`src/rtl/uart_tx_param.sv`:
```
`default_nettype none
// ============================================================================
// uart_tx_param : parametrised UART transmitter (LSB first, ready/valid in,
//                 per-frame done pulse). Define UART_TX_FIFO_EN for a word buffer.
// Revision      : 1.0 - initial release
// ============================================================================
module uart_tx_param #(
  parameter int DATA_BITS  = 8,
  parameter int PARITY     = 0,
  parameter int STOP_BITS  = 1,
  parameter int CLK_DIV    = 5208,
  parameter int FIFO_DEPTH = 4
) (
  input  logic                 clk,
  input  logic                 rst,
  input  logic                 tx_en,
  input  logic [DATA_BITS-1:0] tx_data,
  output logic                 tx_ready,
  output logic                 tx_busy,
  output logic                 tx_stop,
  output logic                 tx_out
);
  localparam int BAUD_W = $clog2(CLK_DIV);
  localparam int BIT_W  = 4;
  localparam logic [BAUD_W-1:0] BAUD_LAST = BAUD_W'(CLK_DIV - 1);
  localparam logic [BIT_W-1:0]  DATA_LAST = BIT_W'(DATA_BITS - 1);
  localparam logic [BIT_W-1:0]  STOP_LAST = BIT_W'(STOP_BITS - 1);

  if (DATA_BITS < 5 || DATA_BITS > 9) begin : g_bad_data_bits
    $error("uart_tx_param: DATA_BITS must be in 5..9");
  end
  if (PARITY < 0 || PARITY > 2) begin : g_bad_parity
    $error("uart_tx_param: PARITY must be 0, 1 or 2");
  end
  if (STOP_BITS < 1 || STOP_BITS > 2) begin : g_bad_stop_bits
    $error("uart_tx_param: STOP_BITS must be 1 or 2");
  end
  if (CLK_DIV < 2) begin : g_bad_clk_div
    $error("uart_tx_param: CLK_DIV must be >= 2");
  end
  if (FIFO_DEPTH < 2 || (FIFO_DEPTH & (FIFO_DEPTH - 1)) != 0) begin : g_bad_fifo_depth
    $error("uart_tx_param: FIFO_DEPTH must be a power of two >= 2");
  end

  typedef enum logic [2:0] {
    IDLE    = 3'd0,
    START   = 3'd1,
    DATA    = 3'd2,
    PAR_BIT = 3'd3,
    STOP    = 3'd4
  } state_t;

  state_t               state, state_nx;
  logic [BAUD_W-1:0]    baud_cnt;
  logic [BIT_W-1:0]     bit_cnt;
  logic [DATA_BITS-1:0] shreg;
  logic                 par_bit;
  logic                 baud_tick;
  logic                 frame_end;
  logic                 launch;
  logic [DATA_BITS-1:0] launch_word;

  assign baud_tick = (baud_cnt == BAUD_LAST);
  assign frame_end = (state == STOP) && baud_tick && (bit_cnt == STOP_LAST);
  assign tx_busy   = (state != IDLE);

`ifdef UART_TX_FIFO_EN
  localparam int PTR_W = $clog2(FIFO_DEPTH);
  localparam int CNT_W = PTR_W + 1;

  // The word on the line keeps its slot until its frame ends, so the slot
  // is released (pop) on the same edge that launches the next queued word.
  logic [DATA_BITS-1:0] mem [FIFO_DEPTH];
  logic [PTR_W-1:0]     rd_ptr, wr_ptr;
  logic [CNT_W-1:0]     count;
  logic                 full, push;

  assign full        = (count == CNT_W'(FIFO_DEPTH));
  assign tx_ready    = !full || frame_end;
  assign push        = tx_en && tx_ready;
  assign launch      = ((state == IDLE) && (count != '0)) ||
                       (frame_end && (count >= CNT_W'(2)));
  assign launch_word = (state == IDLE) ? mem[rd_ptr] : mem[PTR_W'(rd_ptr + 1'b1)];

  always_ff @(posedge clk) begin
    if (push) begin
      mem[wr_ptr] <= tx_data;
    end
  end

  always_ff @(posedge clk) begin
    if (!rst) begin
      rd_ptr <= '0;
      wr_ptr <= '0;
      count  <= '0;
    end else begin
      if (push) begin
        wr_ptr <= wr_ptr + 1'b1;
      end
      if (frame_end) begin
        rd_ptr <= rd_ptr + 1'b1;
      end
      count <= count + CNT_W'(push) - CNT_W'(frame_end);
    end
  end
`else
  assign tx_ready    = (state == IDLE) || frame_end;
  assign launch      = tx_en && tx_ready;
  assign launch_word = tx_data;
`endif

  always_comb begin
    state_nx = state;
    case (state)
      IDLE:    if (launch) state_nx = START;
      START:   if (baud_tick) state_nx = DATA;
      DATA:    if (baud_tick && bit_cnt == DATA_LAST)
                 state_nx = (PARITY != 0) ? PAR_BIT : STOP;
      PAR_BIT: if (baud_tick) state_nx = STOP;
      STOP:    if (frame_end) state_nx = launch ? START : IDLE;
      default: state_nx = IDLE;
    endcase
  end

  always_ff @(posedge clk) begin
    if (!rst) begin
      state    <= IDLE;
      baud_cnt <= '0;
      bit_cnt  <= '0;
      shreg    <= '0;
      par_bit  <= 1'b0;
      tx_out   <= 1'b1;
      tx_stop  <= 1'b0;
    end else begin
      state   <= state_nx;
      tx_stop <= frame_end;
      if (launch) begin
        baud_cnt <= '0;
        bit_cnt  <= '0;
        shreg    <= launch_word;
        par_bit  <= (PARITY == 1) ? ~^launch_word : ^launch_word;
        tx_out   <= 1'b0;
      end else if (state != IDLE) begin
        if (!baud_tick) begin
          baud_cnt <= baud_cnt + 1'b1;
        end else begin
          baud_cnt <= '0;
          case (state)
            START: begin
              bit_cnt <= '0;
              tx_out  <= shreg[0];
            end
            DATA: begin
              if (bit_cnt == DATA_LAST) begin
                bit_cnt <= '0;
                tx_out  <= (PARITY != 0) ? par_bit : 1'b1;
              end else begin
                bit_cnt <= bit_cnt + 1'b1;
                shreg   <= shreg >> 1;
                tx_out  <= shreg[1];
              end
            end
            PAR_BIT: begin
              bit_cnt <= '0;
              tx_out  <= 1'b1;
            end
            STOP: begin
              bit_cnt <= bit_cnt + 1'b1;
              tx_out  <= 1'b1;
            end
            default: tx_out <= 1'b1;
          endcase
        end
      end
    end
  end
endmodule
`default_nettype wire

```
`config.mk`:
```
export PLATFORM = ihp-sg13g2
export DESIGN_NAME = uart_tx_param
export DESIGN_NICKNAME = d
export VERILOG_FILES = /design/src/rtl/uart_tx_param.sv
export SDC_FILE = /design/constraint.sdc
export NUM_CORES = 1
export LEC_CHECK = 0
export BUFFER_PORTS_ARGS = -buffer_cell sg13g2_buf_2
export CORE_ASPECT_RATIO = 0.8
export CORE_MARGIN = 20
export CORE_UTILIZATION = 50
export CTS_BUF_LIST = sg13g2_buf_2
export DETAILED_ROUTE_END_ITERATION = 7
export PLACE_DENSITY = 0.73
export SLEW_MARGIN = 5
export SYNTH_ARGS = -nofsm -noshare
export SYNTH_HDL_FRONTEND = slang
export SYNTH_SLANG_ARGS = --single-unit
```
`constraint.sdc`:
```
create_clock -name clk -period 1.6 [get_ports clk]
set_input_delay 0.16 -clock clk [delete_from_list [all_inputs] [get_ports clk]]
set_output_delay 0.16 -clock clk [all_outputs]
set_load 0.01 [all_outputs]
```
# Word-level counts from Yosys, hierarchy flattened
# Cells that the tools add are included.
# word_totals
regBits,30
in_bits,11
# op_classes
add_sub_neg,2
n_eq_ne,12
mux,20
n_bitwise,1
n_reduce_logical,18
# ops
op,count
$mux 8,5
$mux 3,5
$pmux 3 s5,1
$add 13x1->13 const B,1
$eq 13x13->1 const B,1
$mux 13,1
$ne 2x2->1 const B,6
$pmux 4 s3,1
$eq 3x2->1 const B,2
$reduce_bool 2->1,3
$reduce_bool 3->1,2
$mux 1,5
$reduce_and 5->1,1
$add 4x1->4 const B,1
$eq 4x3->1 const B,1
$logic_and 1x1->1,4
$logic_not 4->1,1
$mux 4,1
$reduce_and 4->1,1
$reduce_or 2->1,2
$eq 3x1->1 const B,1
$eq 3x3->1 const B,1
$logic_not 3->1,1
$reduce_and 3->1,1
4 further kinds,4

# Longest topological paths before layout
# Gate-level depths: netlist of the first run.
# logic_depth
word_depth,8
depth_mapped,8

# Worst setup path before layout of the first run
# No wires, ideal clock.
# synth_path
path_type,register to register
startpoint,reg baud_cnt[6]
endpoint,reg shreg[0]
setup_time_ns,0.125
arrival_ns,1.127
slack_ns,0.347
path_stages_with_launch,9
path_buffers,2
cell_sequence,dfrbpq_1 -> nor2b_2 -> nand4_1 -> nand3b_1 -> buf_4 -> o21ai_1 -> or2_1 -> buf_8 -> a22oi_1
# synth_between
elab_chain_cells,7
elab_cells_between_ends,11
# synth_lines
element,line,rtl
start: declaration,54,logic [BAUD_W-1:0] baud_cnt;
start signal: assignment,145,baud_cnt <= baud_cnt + 1'b1;
$eq 13x13->1 (*),63,assign baud_tick = (baud_cnt == BAUD_LAST);
$logic_and 1x1->1 (2 in a row),64,assign frame_end = (state == STOP) && baud_tick && (bit_cnt == STOP_LAST);
$logic_or 1x1->1,107,assign tx_ready = (state == IDLE) || frame_end;
$logic_and 1x1->1,108,assign launch = tx_en && tx_ready;
$ne 2x2->1 (no line) or $reduce_bool 2->1 (tied branches),--,
$reduce_and 4->1 (no line),--,
end signal: assignment,140,shreg <= launch_word;
end signal: assignment,159,shreg <= shreg >> 1;
end: declaration,56,logic [DATA_BITS-1:0] shreg;
# Mark *: on every way between the ends. The rest lies on a longest branch, timed or not.
# A chain may end at the register's enable or synchronous reset.

# Worst setup path after layout of the first run
# layout_path
startpoint,reg baud_cnt[6]
endpoint,reg shreg[4]
# The elaborated chain is that of the path after synthesis.

==> qor.yml, run 1 <==
maxSlewViolCount: 0
first_pass_iters: 4
worst_pin_slew_ps: 260
postSynthCellCount: 224
post-route-period-util_pct: 89.6
seqCellArea_sq_um: 1470
dp_slack_ps: 226
yosys_warnings: 1
path_class: "register to register"
hold_viol: 0
worst_slack_ps: 167
synthesis.area_sq_um: 3350
cp-end-kind: "register"
final_area_sq_um: 3790
fin_skew_ps: 10.9
yosys_register_bits: 30
static-leakage-power_nw: 160
drive_gt1_share_pct: 12.5
grt_pass1_wl_mm: 9.40
initial_core_util_pct: 54.0
synth.avg_cell_area_sq_um: 15.0
drv_cap: 0
cts_hold_buf: 0
dp.cells: 268
powerDensity_nw_per_um2: 381
crit_arrival_ps: 1520
worstPathMaxFanout: 7
pin_count: 15
dpl.hpwl_mm: 4.37
core_sq_um: 6210
antenna_found_initial: 0
die_w_microns: 132
rows: 18
clock.fmax_mhz: 698
die_h_microns: 113
ys.flop_type: "dfrbpq_1"
seq_area_frac_synth_pct: 43.8
n_tap_cell: 0
synth_cell_types: 36
rsz0062_at_grt: "no"
fillers: 355
setup_violations: 0
start_kind: "register"
relSlewSlack_pct: 89.6
cts.clk_slew.worst_paths_ps: 50
htreeDepth: 3
clock_sinks: 30
multi_input_area_sq_um: 1690
numCtsBuffers: 9
cts_tree: "built"
ir_drop_mv: 2.96
antenna_left: 0
status: "finished, final reports clean"
cts_root_buf: "buf_2"
io_buffers: 14
whs_ps: 113
grt_max_degree: 9
gp_congestion: 0.465
grt_pass1_vias: 1627
via_count: 1574
clock_latency_ps: 240
grt_overflow: 0
wl_per_cell_microns: 20.4
area_delta_synth_final_pct: 13.0
min_path_type: "input port to register"
drv_fanout: 0
grt_usage_pct: 5.59
routed_wl_mm: 5.70
placed_area_sq_um: 3680
timing.final.crit_period_ps: 1430
clock_path_buffers: 2
power_mw: 1.44
cp.required_ps: 1690
drc: 0
nNetsFinal: 291
vias_per_cell: 5.62
fin_cells: 280
final_util_pct: 61.1
dieArea_sq_um: 14900
antenna_cells: 0
fin_setup_tns_ps: 0
drt_iter0_markers: 90
## state kept, by name, indices dropped and copies added, names as in the netlist
signal    count
tx_stop       1
shreg         8
state         3
baud_cnt     13
tx_out        1
bit_cnt       4
## layer usage
metal	vias up	GRT usage (%)	wire, microns
Metal5	-	0	0
Metal2	684	14.6	3100
Metal1	865	-	-
Metal3	25	8.65	2470
Metal4	0	0	133
## kinds of logic after synthesis
logic type	count (synthesis)	synth area share, %
muxes	7	3.79
xor gates and xnor gates	13	5.63
AOI/OAI and AO/OA	39	11.5
DFF	30	43.8
other	1	0.216
and+or+nand+nor	107	29.3
buffers and inverters	27	5.74
## power breakdown
part | internal (mW) | switching (mW) | total (mW)
registers | 1.04 | 0.0102 | 1.05
logic | 0.0471 | 0.0606 | 0.108
clock network | 0.114 | 0.172 | 0.286
## worst max-delay path, stage by stage (launching register included)
cell	delay [ps]
dfrbpq_1	210
nor2b_2	110
nand4_1	240
nand3b_1	190
o21ai_1	200
nand2_2	180
a22oi_1	150
## timing repair
item / in CTS / in global routing
setup buffers: 1 / 0
gates resized for setup: 0 / 1
setup endpoints to repair: 1 / 2
pin swaps: 1 / 1
## area by class of cell
type | count | share of cell area, %
tie | 30 | 5.74
inverter | 17 | 2.49
multi-input combinational | 166 | 44.7
clock buffer | 9 | 2.15
timing repair buffer | 26 | 5.84
clock inverter | 2 | 0.287
sequential | 30 | 38.8
## cells in the final DEF (no fill, tap or decap), types with 3 or more instances in the layout
| cell type | count |
|---|---|
| nand2b_1 | 7 |
| inv_1 | 18 |
| mux2_1 | 7 |
| tiehi | 30 |
| nor2_1 | 31 |
| a21oi_1 | 9 |
| dfrbpq_1 | 30 |
| or2_1 | 11 |
| xnor2_1 | 7 |
| nand3_1 | 12 |
| nand4_1 | 4 |
| nand2_1 | 13 |
| nand3b_1 | 3 |
| buf_2 | 23 |
| buf_1 | 11 |
| xor2_1 | 6 |
| o21ai_1 | 16 |
| a22oi_1 | 11 |
| nor3_1 | 5 |
| nor4_1 | 3 |
## final timing paths
path,startpoint,endpoint,slack (ps),cells past startpoint
worst max-delay path,baud_cnt[6],shreg[4],170,6
worst min-delay path,tx_data[7],shreg[7],110,3
worst max register to register,baud_cnt[6],shreg[4],170,6
worst min register to register,shreg[3],shreg[3],310,2
## synthesized netlist by cell type (2+ instances only)
cell,count,area (sq um)
and3_1,2,25.4
nand3b_1,3,38.1
nor3_1,5,45.4
nor2_1,31,225
a21o_1,2,25.4
a21oi_1,9,81.6
and2_1,2,18.1
nor3_2,2,32.7
mux2_1,7,127
nor2_2,2,21.8
a22oi_1,11,119
buf_1,7,50.8
xor2_1,6,87.1
nand2_1,13,94.3
o21ai_1,16,145
nand2_2,2,21.8
and4_1,2,29.0
nand2b_1,7,63.5
or2_1,11,99.8
inv_1,16,87.1
xnor2_1,7,102
nand3_1,12,109
nand4_1,4,43.5
dfrbpq_1,30,1470
nor4_1,4,43.5
Power figures use the tool's default switching activity.
==> inputs of run 2 (changes only) <==
- CORE_MARGIN: 20 -> unset
==> run 2 against run 1 <==
Sequential cell count is the same. Fmax grew 2.4%. Critical endpoint is now tx_ready. Clock skew is essentially flat.
==> qor.yml, run 2 (synthesis results as in run 1) <==
status: "finished, final reports clean"
dpl.hpwl_mm: 4.14  # -5.3%
path_cells: "inv_1 -> or4_1 -> nor3_2 -> nand2_1 -> a21oi_1 -> buf_2"
routed_wl_mm: 5.54  # -2.9%
clock_sinks: 30  # unchanged
cp_num_cells: 6  # unchanged
relSlewSlack_pct: 89.9  # +0.29 points
intPower_mw: 1.20  # about the same
rows: 19  # +1
clock.fmax_mhz: 715  # +2.4%
timing.final.crit_period_ps: 1400  # -33.8 ps
drc: 0  # unchanged
via_count: 1601  # +1.7%
wl_per_cell_microns: 19.7  # -3.2%
antenna_found_initial: 0  # unchanged
wirelength_metal2_mm: 2.88  # -6.9%
cpPeakStageDelay_ps: 240  # about the same
cts_tree: "built"
worst_pin_slew_ps: 253  # -7.19 ps
path_class: "register to primary output"
drive_gt1_share_pct: 12.1  # -0.40 points
setup_violations: 0  # unchanged
rsz0062_at_grt: "no"
antenna_left: 0  # unchanged
min_path_type: "input port to register"
dp.cells: 268  # unchanged
dr_wl_metal4_microns: 171  # +29%
top_regs: "baud_cnt x13, shreg x8, bit_cnt x4"
hold_viol: 0  # unchanged
grt_pass1_vias: 1617  # -0.61%
core_sq_um: 6550  # +5.6%
powerDensity_nw_per_um2: 383  # +0.52%
vias_per_cell: 5.70  # +1.4%
post-route-period-util_pct: 87.5  # -2.1 points
fin_cells: 281  # +0.36%
grt_usage_pct: 5.89  # +0.30 points
cts_root_buf: "buf_2"
fin_setup_tns_ps: 0  # unchanged
clock_path_buffers: 2  # unchanged
p_seq_share_pct: 72.5  # -0.2 points
largest_register_ffs: 13  # unchanged
nNetsFinal: 292  # +0.34%
grt_pass1_wl_mm: 9.03  # -3.9%
cts.clk_slew.worst_paths_ps: 60  # about the same
gp_congestion: 0.448  # -3.8%
static-leakage-power_nw: 184  # +15%
critPathTopFamily: "simple AND/OR/NAND/NOR gates"
n_tap_cell: 0  # unchanged
clock_latency_ps: 250  # about the same
first_pass_iters: 4  # unchanged
crit_slowest_cell: "or4_1"
metal3_wirelength_mm: 2.46  # -0.61%
layout_common_cells: "nor2_1, dfrbpq_1, tiehi"
maxSlewViolCount: 0  # unchanged
pwr-share-comb_pct: 7.3  # -0.2 points
path_buf_inv: 2  # +2
antenna_cells: 0  # unchanged
cp.required_ps: 1440  # -250 ps
switching_share_pct: 17.1  # +0.29 points
die_h_microns: 108  # -4.4%
routed.top_layer: "Metal5"
initial_core_util_pct: 51.2  # -2.8 points
numCtsBuffers: 9  # unchanged
cp-end-kind: "primary output"
hold_depth: 3  # unchanged
dieArea_sq_um: 13700  # -8.0%
htreeDepth: 3  # unchanged
grt_overflow: 0  # unchanged
pin_count: 15  # unchanged
drv_fanout: 0  # unchanged
io_buffers: 14  # unchanged
grt_max_degree: 9  # unchanged
power.switching_mw: 0.248  # +2.0%
ir_drop_mv: 4.35  # +47%
die_w_microns: 127  # -3.8%
r2r_cells: 7  # +1
regMostFlops: "baud_cnt"
drv_cap: 0  # unchanged
start_kind: "register"
crit_arrival_ps: 1240  # -280 ps
layout_commonest_cell: "nor2_1"
clockPowerShare_pct: 20.2  # +0.4 points
drt_iter0_markers: 145  # +61%
area_delta_synth_final_pct: 12.8
fin_skew_ps: 11.4  # +0.476 ps
worstPathMaxFanout: 3  # -4
-- run 2: power by group through the flow --
stage | clock network [mW] | registers (mW) | logic (mW)
2_1_floorplan | 0 | 1.06 | 0.0788
3_3_place_gp | 0 | 1.06 | 0.104
3_5_place_dp | 0 | 1.06 | 0.104
4_1_cts | 0.305 | 1.05 | 0.105
5_1_grt | 0.342 | 1.05 | 0.117
6_report | 0.292 | 1.05 | 0.106
-- run 2: timing repair --
action	CTS	global route
setup buffers	1	1
cloned	0	0
hold buffers	0	0
gates resized for setup	0	0
endpoints found under the setup margin	1	1
pin swaps	1	1
-- run 2: layer usage --
layer / GRT usage (%) / up-vias
Metal5: 0 / -
Metal2: 14.4 / 696
Metal3: 9.60 / 36
Metal1: - / 867
Metal4: 0 / 2
-- run 2: worst paths after layout --
path	startpoint	slack [ps]	end
hold reg to reg	shreg[6]	300	shreg[6]
setup reg to reg	baud_cnt[6]	230	bit_cnt[0]
setup / recovery	baud_cnt[4]	200	tx_ready
hold / removal	tx_data[7]	110	shreg[7]
-- run 2: cell type report --
class                   count  area, sq um
tie cells                  30          218
multi-input cells         166         1680
inverters                  17         94.3
fillers                   375         2770
clock inverters             2         10.9
repair buffers             27          223
flip-flops and latches     30         1470
clock buffers               9         81.6
-- run 2: through the flow --
stage	utilization [%]	instance area, sq um	setup slack [ps]	hold WS, ps	power [mW]
final	57.7	3780	201	111	1.45
after global routing	57.7	3780	51.7	68.8	1.51
after CTS	57.6	3770	119	93.4	1.46
after detailed placement	56.1	3670	227	292	1.17
after global placement	56.1	3670	260	284	1.17
after floorplan	-	3560	347	266	1.14
-- run 2: tightest hold or removal path: cells and delay by family --
| family | cells | cell delay (ps) |
|---|---|---|
| and+or+nand+nor | 2 | 110 |
| buffers and inverters | 1 | 60 |
==> inputs of run 3 (changes only) <==
- CORE_UTILIZATION: 50 -> 45
- PLACE_DENSITY: 0.73 -> 0.67
==> run 3 against run 2 <==
Worst setup slack better by 14 ps. Routed wire length is 3.2% lower. Critical path depth is 1 higher. Combinational power hardly changed. Critical endpoint is now shreg[7]. Cell count stayed put. Fmax is 1.0% higher.
==> qor.yml, run 3 (synthesis results as in run 1) <==
drive_gt1_share_pct: 12.5  # +0.36 points
antenna_left: 0  # unchanged
worst_slack_ps: 214  # +14.0 ps
grt_max_degree: 9  # unchanged
rsz0062_at_grt: "no"
layout_commonest_cell: "nor2_1"
start_kind: "register"
clockPowerShare_pct: 19.4  # -0.8 points
status: "finished, final reports clean"
pin_count: 15  # unchanged
dp_slack_ps: 173  # -53.9 ps
crit_slowest_cell: "nor4_1"
wirelength_metal2_mm: 2.77  # -3.7%
worst_pin_slew_ps: 238  # -14.5 ps
fillers: 433  # +15%
path_class: "register to register"
cpPeakStageDelay_ps: 240  # about the same
setup_violations: 0  # unchanged
path_cells: "nor4_1 -> and4_1 -> nand3b_1 -> buf_1 -> nand2_1 -> nand3_1 -> nand2b_1"
drv_cap: 0  # unchanged
p_seq_share_pct: 73.4  # +0.9 points
dr_wl_metal4_microns: 95  # -44%
drt_iter0_markers: 104  # -28%
grt_usage_pct: 5.38  # -0.51 points
layout_common_cells: "nor2_1, dfrbpq_1, tiehi"
cts_root_buf: "buf_2"
dpl.hpwl_mm: 4.07  # -1.7%
static-leakage-power_nw: 227  # +23%
ir_drop_mv: 2.23  # -49%
clock_path_buffers: 2  # unchanged
largest_register_ffs: 13  # unchanged
drv_fanout: 0  # unchanged
regMostFlops: "baud_cnt"
switching_share_pct: 16.2  # -0.94 points
regToRegStartpoint: "bit_cnt[3]"
cts.clk_slew.worst_paths_ps: 50  # about the same
cp.required_ps: 1720  # +280 ps
drc: 0  # unchanged
die_w_microns: 132  # +3.9%
io_buffers: 14  # unchanged
pwr-share-comb_pct: 7.3  # about the same
vias_per_cell: 5.62  # -1.4%
fin_skew_ps: 9.08  # -2.30 ps
hold_viol: 0  # unchanged
min_path_type: "input port to register"
maxSlewViolCount: 0  # unchanged
fin_setup_tns_ps: 0  # unchanged
htreeDepth: 3  # unchanged
grt_pass1_vias: 1618  # +0.062%
gp_congestion: 0.447  # about the same
clock_sinks: 30  # unchanged
top_regs: "baud_cnt x13, shreg x8, bit_cnt x4"
clock.fmax_mhz: 722  # +1.0%
wl_per_cell_microns: 19.1  # -3.2%
crit_arrival_ps: 1510  # +270 ps
clock_latency_ps: 230  # -20 ps
routed_wl_mm: 5.36  # -3.2%
antenna_found_initial: 0  # unchanged
grt_pass1_wl_mm: 8.83  # -2.1%
timing.final.crit_period_ps: 1390  # -14.0 ps
initial_core_util_pct: 46.2  # -5.0 points
intPower_mw: 1.20  # about the same
numCtsBuffers: 9  # unchanged
metal3_wirelength_mm: 2.49  # +1.3%
via_count: 1578  # -1.4%
r2r-end: "shreg[7]"
die_h_microns: 112  # +3.7%
post-route-period-util_pct: 86.6  # -0.87 points
dieArea_sq_um: 14800  # +7.7%
grt_overflow: 0  # unchanged
power.switching_mw: 0.231  # -6.5%
antenna_cells: 0  # unchanged
powerDensity_nw_per_um2: 378  # -1.3%
cts_hold_buf: 0  # unchanged
first_pass_iters: 4  # unchanged
critPathCapture: "shreg[7]"
nNetsFinal: 292  # unchanged
core_sq_um: 7260  # +11%
n_tap_cell: 0  # unchanged
cts_tree: "built"
cts_resized: 0  # unchanged
r2r_slack_ps: 210  # -20 ps
cp-end-kind: "register"
crit_start: "bit_cnt[3]"
r2r_cells: 7  # unchanged
area_delta_synth_final_pct: 13.0
relSlewSlack_pct: 90.5  # +0.58 points
worstPathMaxFanout: 8  # +5
rows: 20  # +1
==> run 3: cell count changes in the layout (fill, tap and decap cells not counted) <==
cell,change
buf_4,+1
buf_1,-1
==> run 3: final cells by class <==
type,count,area (sq um),share of cell area [%]
Multi-Input combinational cell,166,1680,44.4
Sequential cell,30,1470,38.8
Timing Repair Buffer,27,230,6.08
Tie cell,30,218,5.75
Inverter,17,94.3,2.49
Clock buffer,9,81.6,2.16
Clock inverter,2,10.9,0.287
==> run 3: what timing repair did <==
| item | CTS | global route |
|---|---|---|
| setup endpoints to repair | 1 | 1 |
| setup buffers | 1 | 2 |
| pin swaps | 1 | 1 |
==> run 3: how the worst min path moves through the flow <==
| stage | startpoint | end | slack, ps | cells after the start |
|---|---|---|---|---|
| after floorplan | rst | bit_cnt[1] | 270 | 2 |
| after global placement | shreg[6] | shreg[6] | 290 | 2 |
| after detailed placement | shreg[6] | shreg[6] | 290 | 2 |
| after CTS | tx_data[7] | shreg[7] | 80 | 3 |
| after global routing | tx_data[7] | shreg[7] | 60 | 3 |
| final | tx_data[7] | shreg[7] | 100 | 3 |
==> run 3: layer usage <==
| layer | GRT usage [%] | share of wire (%) | vias up |
|---|---|---|---|
| Metal5 | 0 | 0 | - |
| Metal2 | 12.8 | 52 | 691 |
| Metal1 | - | - | 868 |
| Metal4 | 0.0993 | 1.8 | 0 |
| Metal3 | 9.15 | 46 | 19 |
==> run 3: power by group through the flow <==
stage	sequential, mW	combinational, mW	clock [mW]
finish	1.05	0.104	0.277
floorplan	1.06	0.0788	0
CTS	1.05	0.104	0.292
global placement	1.06	0.104	0
global route	1.05	0.117	0.326
detailed placement	1.07	0.103	0
==> run 3: worst max-delay path, delay by kind of cell (launching register included) <==
kind | cells | cell delay [ps]
DFF | 1 | 220
and+or+nand+nor | 6 | 860
buffers and inverters | 1 | 190
==> run 3: through the flow <==
stage	total power, mW	instance area [sq um]	std cells	hold WS (ps)	utilization, %
after floorplan	1.14	3560	253	266	-
after global placement	1.17	3670	267	292	50.5
after detailed placement	1.17	3670	267	292	50.5
after CTS	1.45	3770	279	80.7	51.9
after global routing	1.49	3790	281	64.2	52.2
final	1.43	3790	281	98.8	52.2
